File: src/rtl/fifo_burst_reader_if.sv
// Handshake bundle between fifo_burst_reader, the ring_buffer read port and the
// downstream burst consumer.
interface fifo_burst_reader_if #(
  parameter int DATA_WIDTH = 8
);
  logic [DATA_WIDTH-1:0] fifo_head;
  logic                  fifo_empty;
  logic                  fifo_pop;
  logic                  flush;
  logic [DATA_WIDTH-1:0] out_data;
  logic                  out_valid;
  logic                  out_last;
  logic                  out_ready;
  logic                  busy;

  modport master (
    input  fifo_head, fifo_empty, flush, out_ready,
    output fifo_pop, out_data, out_valid, out_last, busy
  );

  modport slave (
    output fifo_head, fifo_empty, flush, out_ready,
    input  fifo_pop, out_data, out_valid, out_last, busy
  );
endinterface

File: src/rtl/fifo_burst_reader.sv
// Drains ring_buffer entries into a valid/ready stream grouped into bursts of up
// to BURST_LEN beats; a burst closes early on FIFO-empty timeout or flush.
module fifo_burst_reader #(
  parameter int DATA_WIDTH = 8,
  parameter int BURST_LEN  = 4,
  parameter int TIMEOUT    = 16
) (
  input  logic                clk,
  input  logic                rst,
  fifo_burst_reader_if.master bus
);
  localparam int BW = (BURST_LEN > 1) ? $clog2(BURST_LEN) : 1;
  localparam int TW = (TIMEOUT > 0) ? $clog2(TIMEOUT + 1) : 1;
  localparam logic [BW-1:0] LAST_IDX = BW'(BURST_LEN - 1);
  localparam logic [TW-1:0] TO_LAST  = TW'((TIMEOUT > 0) ? TIMEOUT - 1 : 0);
  localparam bit ONE_BEAT = (BURST_LEN == 1);

  typedef enum logic [1:0] {IDLE, HOLD, SEND} state_t;

  state_t                state;
  logic [DATA_WIDTH-1:0] data_q;
  logic                  valid_q;
  logic                  last_q;
  logic [BW-1:0]         beat_idx;
  logic [BW-1:0]         nxt_idx;
  logic [TW-1:0]         timer;
  logic                  pop;

  assign nxt_idx = beat_idx + BW'(1);

  // Pop only where a load happens: IDLE start, or SEND handshake with data waiting.
  always_comb begin
    pop = 1'b0;
    if (!rst && !bus.fifo_empty) begin
      case (state)
        IDLE:    pop = 1'b1;
        SEND:    pop = bus.out_ready;
        default: pop = 1'b0;
      endcase
    end
  end

  always_ff @(posedge clk) begin
    if (rst) begin
      state    <= IDLE;
      data_q   <= '0;
      valid_q  <= 1'b0;
      last_q   <= 1'b0;
      beat_idx <= '0;
      timer    <= '0;
    end else begin
      case (state)
        IDLE: begin
          if (!bus.fifo_empty) begin
            data_q   <= bus.fifo_head;
            beat_idx <= '0;
            timer    <= '0;
            if (ONE_BEAT) begin
              state   <= SEND;
              valid_q <= 1'b1;
              last_q  <= 1'b1;
            end else begin
              state   <= HOLD;
            end
          end
        end

        // Beat is parked until we know whether another entry follows it.
        HOLD: begin
          if (bus.flush) begin
            state   <= SEND;
            valid_q <= 1'b1;
            last_q  <= 1'b1;
            timer   <= '0;
          end else if (!bus.fifo_empty) begin
            state   <= SEND;
            valid_q <= 1'b1;
            last_q  <= 1'b0;
            timer   <= '0;
          end else if (TIMEOUT != 0 && timer == TO_LAST) begin
            state   <= SEND;
            valid_q <= 1'b1;
            last_q  <= 1'b1;
            timer   <= '0;
          end else begin
            timer   <= timer + TW'(1);
          end
        end

        SEND: begin
          if (bus.out_ready) begin
            if (!last_q) begin
              data_q   <= bus.fifo_head;
              beat_idx <= nxt_idx;
              if (nxt_idx == LAST_IDX) begin
                last_q <= 1'b1;
              end else begin
                state   <= HOLD;
                valid_q <= 1'b0;
                timer   <= '0;
              end
            end else begin
              beat_idx <= '0;
              if (!bus.fifo_empty) begin
                data_q <= bus.fifo_head;
                timer  <= '0;
                if (!ONE_BEAT) begin
                  state   <= HOLD;
                  valid_q <= 1'b0;
                  last_q  <= 1'b0;
                end
              end else begin
                state   <= IDLE;
                valid_q <= 1'b0;
                last_q  <= 1'b0;
              end
            end
          end
        end

        default: state <= IDLE;
      endcase
    end
  end

  assign bus.fifo_pop  = pop;
  assign bus.out_data  = data_q;
  assign bus.out_valid = valid_q;
  assign bus.out_last  = last_q;
  assign bus.busy      = (state != IDLE);
endmodule

File: src/flat_wrapper.sv
// flat-port wrapper written by rule: the top's interface ports become plain ports
module fifo_burst_reader_flat 
#(
  parameter int DATA_WIDTH = 8,
  parameter int BURST_LEN  = 4,
  parameter int TIMEOUT    = 16
)
  (clk, rst, bus_fifo_head, bus_fifo_empty, bus_flush, bus_out_ready, bus_fifo_pop, bus_out_data, bus_out_valid, bus_out_last, bus_busy);
  fifo_burst_reader_if #(.DATA_WIDTH(DATA_WIDTH)) bus_i ();
  input  logic clk;
  input  logic rst;
  input wire logic [$bits(bus_i.fifo_head)-1:0] bus_fifo_head;
  input wire logic [$bits(bus_i.fifo_empty)-1:0] bus_fifo_empty;
  input wire logic [$bits(bus_i.flush)-1:0] bus_flush;
  input wire logic [$bits(bus_i.out_ready)-1:0] bus_out_ready;
  output wire logic [$bits(bus_i.fifo_pop)-1:0] bus_fifo_pop;
  output wire logic [$bits(bus_i.out_data)-1:0] bus_out_data;
  output wire logic [$bits(bus_i.out_valid)-1:0] bus_out_valid;
  output wire logic [$bits(bus_i.out_last)-1:0] bus_out_last;
  output wire logic [$bits(bus_i.busy)-1:0] bus_busy;
  assign bus_i.fifo_head = bus_fifo_head;
  assign bus_i.fifo_empty = bus_fifo_empty;
  assign bus_i.flush = bus_flush;
  assign bus_i.out_ready = bus_out_ready;
  assign bus_fifo_pop = bus_i.fifo_pop;
  assign bus_out_data = bus_i.out_data;
  assign bus_out_valid = bus_i.out_valid;
  assign bus_out_last = bus_i.out_last;
  assign bus_busy = bus_i.busy;
  fifo_burst_reader #(.DATA_WIDTH(DATA_WIDTH), .BURST_LEN(BURST_LEN), .TIMEOUT(TIMEOUT)) u_core (.clk(clk), .rst(rst), .bus(bus_i));
endmodule
File: config.mk
export PLATFORM = ihp-sg13g2
export DESIGN_NAME = fifo_burst_reader_flat
export DESIGN_NICKNAME = d
export VERILOG_FILES = /design/src/rtl/fifo_burst_reader_if.sv /design/src/rtl/fifo_burst_reader.sv /design/src/flat_wrapper.sv
export SDC_FILE = /design/constraint.sdc
export NUM_CORES = 1
export LEC_CHECK = 0
export BUFFER_PORTS_ARGS = -buffer_cell sg13g2_buf_2
export CAP_MARGIN = 20
export CORE_ASPECT_RATIO = 0.75
export CORE_MARGIN = 18
export CORE_UTILIZATION = 30
export CTS_CLUSTER_DIAMETER = 80
export DETAILED_ROUTE_END_ITERATION = 6
export GPL_ROUTABILITY_DRIVEN = 0
export SLEW_MARGIN = 20
export SYNTH_ARGS = -nofsm -noshare
export SYNTH_HDL_FRONTEND = slang
export SYNTH_SLANG_ARGS = --single-unit
File: constraint.sdc
create_clock -name clk -period 0.85 [get_ports clk]
set_input_delay 0.0425 -clock clk [delete_from_list [all_inputs] [get_ports clk]]
set_output_delay 0.0425 -clock clk [all_outputs]
set_load 0.1 [all_outputs]
==> results of run 1 <==
## power breakdown
part	internal [W]	switching (W)
combinational	0.000305	0.000441
sequential	0.00130	0.0000296
clock	0.000246	0.000215
## cells by family after synthesis
| kind of cell | after synthesis |
|---|---|
| AND/OR/NAND/NOR | 60 |
| AO/OA/AOI/OAI | 31 |
| flip-flops | 19 |
| buffers and inverters | 17 |
| other | 1 |
## stage by stage
| stage | cell area [um2] | hold WS [ns] | util [%] |
|---|---|---|---|
| 4_1_cts | 2720 | 0.0188 | 43.0 |
| 6_report | 2830 | 0.0239 | 44.7 |
| 3_5_place_dp | 2470 | 0.217 | 39.0 |
| 5_1_grt | 2830 | 0.0186 | 44.7 |
| 2_1_floorplan | 2120 | 0.148 | - |
| 3_3_place_gp | 2470 | 0.216 | 39.0 |
## area by class of cell
class,instances,area (um2),share of cell area [%]
Clock inverter,1,5.44,0.192
Inverter,9,63.5,2.24
Tie cell,19,138,4.87
Clock buffer,7,87.1,3.07
Multi-Input combinational cell,91,902,31.8
Sequential cell,19,936,33.1
Timing Repair Buffer,63,700,24.7
## per-layer routing
metal,track usage (%),vias up
Metal4,0,0
Metal2,12.0,446
Metal3,6.41,18
Metal1,-,592
Metal5,0,-
## worst reg2reg max path: stages, from the launching register on
cell,delay [ns]
dfrbpq_2,0.19
buf_8,0.08
buf_8,0.07
nor2b_2,0.07
and2_2,0.17
nand3_1,0.10
a221oi_1,0.16
## state kept, by name, indices dropped and copies added (netlist names)
register	count
u_core.bus.out_data	8
u_core.bus.out_valid	1
u_core.state	2
u_core.timer	5
u_core.bus.out_last	1
u_core.beat_idx	2
## worst paths after layout
path                                  startpoint                     end  slack (ns)  depth (start not counted)
worst max-delay path             u_core.state[1]         u_core.timer[1]       -0.13                          6
worst min-delay path            bus_fifo_head[1]  u_core.bus.out_data[1]        0.02                          3
worst max register to register   u_core.state[1]         u_core.timer[1]       -0.13                          6
worst min register to register   u_core.timer[4]         u_core.timer[4]        0.30                          2
## timing repair
action,4_1_cts,5_1_grt
pin swaps,9,8
setup endpoints to repair,21,21
setup buffers,8,0
gates resized for setup,17,19
## cells in the final DEF (no fill, tap or decap)
cell,n
buf_2,29
buf_1,27
tiehi,19
dfrbpq_1,16
nand2_1,15
a21oi_1,11
nand2b_1,11
inv_1,8
buf_8,7
a221oi_1,6
o21ai_1,5
nor2_1,5
buf_4,5
nand2_2,4
or2_1,4
nand3_1,4
a22oi_1,4
a21oi_2,3
nand3b_1,3
dfrbpq_2,3
nor2b_2,2
nor2b_1,2
nor2_2,2
nor3_1,2
buf_16,2
inv_2,1
inv_8,1
nor3_2,1
nand4_1,1
or3_2,1
and2_2,1
and2_1,1
a21o_2,1
a21o_1,1
nor4_1,1
==> results.toml, run 1 <==
[cts]
cts.htree.levels = 2
path_clk_slew_ns = 0.05
clkSinkCount = 19
clockRootBuffer = "buf_4"
clock_latency_ns = 0.19
ctsHoldBuffers = 0
cts_buffers = 5
cts_buffer_depth = 2
cts_tree = "built"

[synth]
synth_compound_area_share_pct = 16.7
synth_top_cell_by_area = "dfrbpq_1"
synth-simple-area-share_pct = 26.5
syn-cell-area_um2 = 1960
synth_comb_area_leader = "simple AND/OR/NAND/NOR gates"
yosys.area_share.xor_xnor_pct = 0
ys_seq_elements = 19
syn_inst = 128
synth.avg_cell_area_um2 = 15.3
ys_top_cells_by_count = "dfrbpq_1 (19), nand2_1 (19), a21oi_1 (14), nand2b_1 (11), inv_1 (9)"
ys_seq_area_share_pct = 47.4
synth_area_leaders = "dfrbpq_1 (47%), nand2_1 (7.0%), a21oi_1 (6.5%), nand2b_1 (5.1%), buf_8 (4.8%)"
synth_ff_type = "dfrbpq_1"
synth-warning-count = 1
yosysUniqueCellTypes = 24
synth.mux.area_fraction_pct = 0
yosysTopAreaCellShare_pct = 47.4

[finish]
nNetsFinal = 221
diodes = 0
fin_cells = 209
n_fill_cell = 407
syn2layout_area_growth_pct = 44.3
drive_gt1_share_pct = 30.1

[placement]
place.port_buffers = 24
placed_cells = 193
hpwlAfterDp_um = 3160
post-place-ws_ns = -0.0895

[status]
violations = "negative setup slack"
status = "complete, but fails checks"

[detailed_routing]
route.metal3.wl_um = 1560
vias = 1056
routed_via_density = 5.05
detail-route-antenna-nets = 0
drt_iter0_markers = 63
wl_per_cell_um = 19.8
topRoutingLayerUsed = "Metal4"
wl_metal4_um = 57
drt-metal2-wl_um = 2520
drt_first_pass_iters = 4
routed_wl_um = 4130
drc = 0

[floorplan]
ioPinCount = 25
initial_core_util_pct = 31.0
dieArea_um2 = 13700
core-area_um2 = 6340
dieWidth_um = 129
nWellTaps = 0
die_h_um = 106
fp-row-count = 18

[critical_path]
cp_cell_sequence = "buf_8 -> buf_8 -> nor2b_2 -> and2_2 -> nand3_1 -> a221oi_1"
start_kind = "register"
worst_ep_arrival_time_ns = 1.02
criticalPathCategory = "reg -> reg"
critPathSlowestCell = "dfrbpq_2"
critical_path_required_ns = 0.89
path_max_fanout = 6
critPathTopFamily = "simple AND/OR/NAND/NOR gates"
endpoint_kind = "register"
cp_num_buf_inv = 2
critPathMaxStageDelay_ns = 0.19
cpMostUsedCell = "buf_8"

[global_route]
grt_pass1_vias = 1068
grt-ovfl-total = 0
antenna_found_initial = 0
grt_max_degree = 9
grt_pass1_wl_um = 6660
grtUsageTotal_pct = 4.43

[power]
p_leak_nw = 233
ir_worst_vdd_mv = 3.57
power_w = 0.00254
cellPowerDensity_nw_per_um2 = 896

[timing]
finalHoldViolCount = 0
slew_violations = 0
rsz0062_at_grt = "yes"
worst_slack_ns = -0.127
worstMarginPinSlew_ns = 0.215
finalClockSkew_ns = 0.00588
setup_viol = 19
fmax_ghz = 1.02
maxSlewHeadroom_pct = 91.4
drv_fanout = 0
finalCriticalPeriod_ns = 0.977
tns_ns = -1.76
period_share_pct = 115

[min_path]
min_path_type = "in -> reg"

[run]
maxCapViolCount = 0
Note: power is estimated with default switching activity, not from simulation.
==> inputs of run 2 (changes only) <==
==> constraint.sdc (replaced) <==
create_clock -name clk -period 0.9 [get_ports clk]
set_input_delay 0.045 -clock clk [delete_from_list [all_inputs] [get_ports clk]]
set_output_delay 0.045 -clock clk [all_outputs]
set_load 0.1 [all_outputs]
==> results.toml, run 2 (same netlist as run 1, synthesis figures left out) <==
[floorplan]
nWellTaps = 0
ioPinCount = 25
dieArea_um2 = 13700
dieWidth_um = 129
initial_core_util_pct = 31.0
core-area_um2 = 6340
fp-row-count = 18
die_h_um = 106

[detailed_routing]
drt_iter0_markers = 51
routed_wl_um = 3880
wl_per_cell_um = 19.5
drc = 0
routed_via_density = 5.33
vias = 1061
detail-route-antenna-nets = 0
drt_first_pass_iters = 4

[finish]
final_common_cell = "buf_2"
fin_cells = 199
regArea_um2 = 936
multiInputGateArea_um2 = 904
largest_register_ffs = 8
n_fill_cell = 397
diodes = 0
post-route-cell-area_um2 = 2640
mostFrequentLayoutCells = "buf_2 (29), buf_1 (20), tiehi (19)"
syn2layout_area_growth_pct = 34.5
drive_gt1_share_pct = 30.2
nNetsFinal = 211

[critical_path]
critical_path_required_ns = 0.94
endpoint_kind = "register"
critPathMaxStageDelay_ns = 0.22
worst_ep_arrival_time_ns = 0.96
path_max_fanout = 6
critPathSlowestCell = "dfrbpq_2"
criticalPathCategory = "reg -> reg"
cp_cell_sequence = "nor2b_2 -> and2_2 -> nand3_1 -> a221oi_1"
start_kind = "register"

[timing]
maxSlewHeadroom_pct = 91.3
worstMarginPinSlew_ns = 0.219
worst_slack_ns = -0.0231
period_share_pct = 103
rsz0062_at_grt = "yes"
drv_fanout = 0
finalClockSkew_ns = 0.00696
slew_violations = 0
finalCriticalPeriod_ns = 0.923
setup_viol = 4
finalHoldViolCount = 0
fmax_ghz = 1.08

[global_route]
grt_pass1_vias = 1092
grt-ovfl-total = 0
grt_max_degree = 9
grt_pass1_wl_um = 6200
antenna_found_initial = 0
grtUsageTotal_pct = 4.05

[placement]
dpl-instance-area_um2 = 2390
placed_cells = 186
place.port_buffers = 24
hpwlAfterDp_um = 2940

[power]
p_leak_nw = 246
cellPowerDensity_nw_per_um2 = 877
power_w = 0.00232
ir_worst_vdd_mv = 9.06

[min_path]
min_path_type = "in -> reg"

[status]
status = "complete, but fails checks"
violations = "negative setup slack"

[cts]
path_clk_slew_ns = 0.04
cts_buffer_depth = 2
cts.htree.levels = 2
clkSinkCount = 19
cts_buffers = 5
clockRootBuffer = "buf_4"
clock_latency_ns = 0.19
cts_tree = "built"

[run]
maxCapViolCount = 0
run 2: cell count changes in the layout (fill, tap and decap cells not counted), sizes merged:
cell  previous run  this run
buf             70        60
run 2: repair_timing:
action / 4_1_cts / 5_1_grt
endpoints found under the setup margin: 11 / 20
setup buffers: 2 / 3
hold buffers: 0 / 0
pin swaps: 1 / 10
gates resized for setup: 8 / 19
run 2: layer usage:
layer | vias to the layer above | track usage (%) | wire (um)
Metal5 | - | 0 | 0
Metal4 | 0 | 0 | 60
Metal3 | 21 | 6.54 | 1620
Metal2 | 469 | 10.0 | 2200
Metal1 | 571 | - | -
run 2: path summary, 6_finish.rpt:
check                         startpoint                     end  slack (ns)  cells after the start
hold reg to reg   u_core.bus.out_data[6]  u_core.bus.out_data[6]        0.31                      2
setup reg to reg         u_core.state[0]         u_core.timer[1]       -0.02                      4
hold / removal          bus_fifo_head[1]  u_core.bus.out_data[1]        0.03                      3
setup / recovery         u_core.state[0]         u_core.timer[1]       -0.02                      4
run 2: report_power, final:
group / total, W / switching (W) / internal [W]
clock: 0.000434 / 0.000202 / 0.000232
sequential: 0.00126 / 0.0000288 / 0.00123
combinational: 0.000624 / 0.000398 / 0.000226
run 2: critical path, delay by kind of cell (launching register included):
family | cells | cell delay, ns
AND/OR/NAND/NOR | 3 | 0.39
flip-flops | 1 | 0.22
AO/OA/AOI/OAI | 1 | 0.17
run 2: cell type report:
| cell class | count | share of cell area [%] |
|---|---|---|
| inverters | 9 | 1.99 |
| repair buffers | 53 | 19.6 |
| clock inverters | 1 | 0.206 |
| tie cells | 19 | 5.22 |
| multi-input cells | 91 | 34.2 |
| clock buffers | 7 | 3.30 |
| flip-flops and latches | 19 | 35.5 |
run 2: stage by stage:
stage | setup WS [ns] | TNS, ns | utilization, % | hold WS, ns
2_1_floorplan | -0.117 | -0.891 | - | 0.151
3_3_place_gp | -0.0308 | -0.0562 | 37.7 | 0.216
3_5_place_dp | -0.0304 | -0.0642 | 37.7 | 0.227
4_1_cts | 0.00181 | 0 | 39.9 | 0.0254
5_1_grt | -0.0859 | -1.03 | 41.7 | 0.0219
6_report | -0.0231 | -0.0383 | 41.7 | 0.0290
==> inputs of run 3 (changes only) <==
--- a/config.mk
+++ b/config.mk
@@ -7,12 +7,15 @@
 export LEC_CHECK = 0
 export BUFFER_PORTS_ARGS = -buffer_cell sg13g2_buf_2
 export CAP_MARGIN = 20
+export CELL_PAD_IN_SITES_DETAIL_PLACEMENT = 0
+export CELL_PAD_IN_SITES_GLOBAL_PLACEMENT = 2
 export CORE_ASPECT_RATIO = 0.75
 export CORE_MARGIN = 18
 export CORE_UTILIZATION = 30
 export CTS_CLUSTER_DIAMETER = 80
 export DETAILED_ROUTE_END_ITERATION = 6
 export GPL_ROUTABILITY_DRIVEN = 0
+export PLACE_DENSITY_LB_ADDON = 0.1
 export SLEW_MARGIN = 20
 export SYNTH_ARGS = -nofsm -noshare
 export SYNTH_HDL_FRONTEND = slang
==> results.toml, run 3 (same netlist as run 1, synthesis figures left out) <==
[finish]
diodes = 0
post-route-cell-area_um2 = 2830
n_fill_cell = 399
utilization_pct = 44.6
drive_gt1_share_pct = 33.2
mostFrequentLayoutCells = "buf_1 (28), buf_2 (28), tiehi (19)"
largest_register_ffs = 8
nNetsFinal = 220
fin_cells = 208
syn2layout_area_growth_pct = 44.0

[power]
ir_worst_vdd_mv = 5.26
cellPowerDensity_nw_per_um2 = 856
p_leak_nw = 233

[detailed_routing]
vias = 1070
drc = 0
routed_via_density = 5.14
drt_first_pass_iters = 4
detail-route-antenna-nets = 0
wl_per_cell_um = 20.4
drt_iter0_markers = 36
routed_wl_um = 4240

[placement]
dpl-instance-area_um2 = 2470
placed_cells = 190
post-place-ws_ns = -0.0879
place.port_buffers = 24
hpwlAfterDp_um = 3360

[cts]
cts.htree.levels = 2
ctsHoldBuffers = 0
cts_buffer_depth = 2
clockRootBuffer = "buf_4"
path_clk_slew_ns = 0.05
clkSinkCount = 19
cts_buffers = 5
clock_latency_ns = 0.19
cts_tree = "built"

[critical_path]
path_max_fanout = 6
start_kind = "register"
r2r_end = "u_core.timer[1]"
r2r_cells = 5
cp-startpoint = "u_core.state[0]"
criticalPathCategory = "reg -> reg"
endpoint_kind = "register"
reg2reg_setup_slack_ns = -0.06
critical_path_required_ns = 0.94
endpoint = "u_core.timer[1]"
worst_ep_arrival_time_ns = 1.00
rr_startpoint = "u_core.state[0]"

[timing]
setup_viol = 16
worstMarginPinSlew_ns = 0.216
rsz0062_at_grt = "yes"
period_share_pct = 106
maxSlewHeadroom_pct = 91.4
tns_ns = -0.455
drv_fanout = 0
finalHoldViolCount = 0
fmax_ghz = 1.04
finalClockSkew_ns = 0.00843
slew_violations = 0
worst_slack_ns = -0.0585
finalCriticalPeriod_ns = 0.958

[floorplan]
core-area_um2 = 6340
dieArea_um2 = 13700
dieWidth_um = 129
fp-row-count = 18
die_h_um = 106
initial_core_util_pct = 31.0
ioPinCount = 25
nWellTaps = 0

[global_route]
grtUsageTotal_pct = 4.55
grt_max_degree = 9
grt_pass1_wl_um = 6860
grt_pass1_vias = 1102
grt-ovfl-total = 0
antenna_found_initial = 0

[min_path]
min_path_type = "in -> reg"
whs_path_depth = 3

[status]
status = "complete, but fails checks"
violations = "negative setup slack"

[run]
maxCapViolCount = 0
-- run 3: cell type report --
| cell class | count | area (um2) | area share [%] |
|---|---|---|---|
| multi-input combinational | 91 | 940 | 33.2 |
| sequential | 19 | 936 | 33.1 |
| timing repair buffer | 62 | 653 | 23.1 |
| tie | 19 | 138 | 4.88 |
| clock buffer | 7 | 87.1 | 3.08 |
| inverter | 9 | 67.1 | 2.37 |
| clock inverter | 1 | 5.44 | 0.193 |
-- run 3: what timing repair did --
item / 4_1_cts / 5_1_grt
endpoints found under the setup margin: 18 / 21
setup buffers: 8 / 2
pin swaps: 14 / 15
gates resized for setup: 20 / 17
-- run 3: critical path, stage by stage (launching register included) --
cell and delay, ns:
dfrbpq_2 0.21, buf_8 0.08, nor2b_2 0.12, and2_2 0.16, nand3_1 0.09, a221oi_1 0.16
-- run 3: worst min-delay path by stage --
stage | start | endpoint
after floorplan | bus_fifo_head[0] | u_core.bus.out_data[0]
after global placement | bus_fifo_head[6] | u_core.bus.out_data[6]
after CTS | bus_fifo_head[5] | u_core.bus.out_data[5]
final | bus_fifo_head[5] | u_core.bus.out_data[5]
after detailed placement | bus_fifo_head[7] | u_core.bus.out_data[7]
after global routing | bus_fifo_head[1] | u_core.bus.out_data[1]
-- run 3: where the power goes --
part / switching, W / internal, W
clock: 0.000206 / 0.000233
sequential: 0.0000293 / 0.00123
combinational: 0.000430 / 0.000294
total: 0.000666 / 0.00175
-- run 3: layer usage --
metal | vias up | track usage (%) | wire [um]
Metal1 | 590 | - | -
Metal2 | 467 | 11.4 | 2340
Metal3 | 13 | 7.29 | 1870
Metal4 | 0 | 0 | 35
Metal5 | - | 0 | 0
-- run 3: metrics by stage --
stage	hold slack, ns	power, W
after floorplan	0.151	0.00171
after global placement	0.216	0.00187
after detailed placement	0.221	0.00188
after CTS	0.0188	0.00238
after global routing	0.0202	0.00252
final	0.0243	0.00242
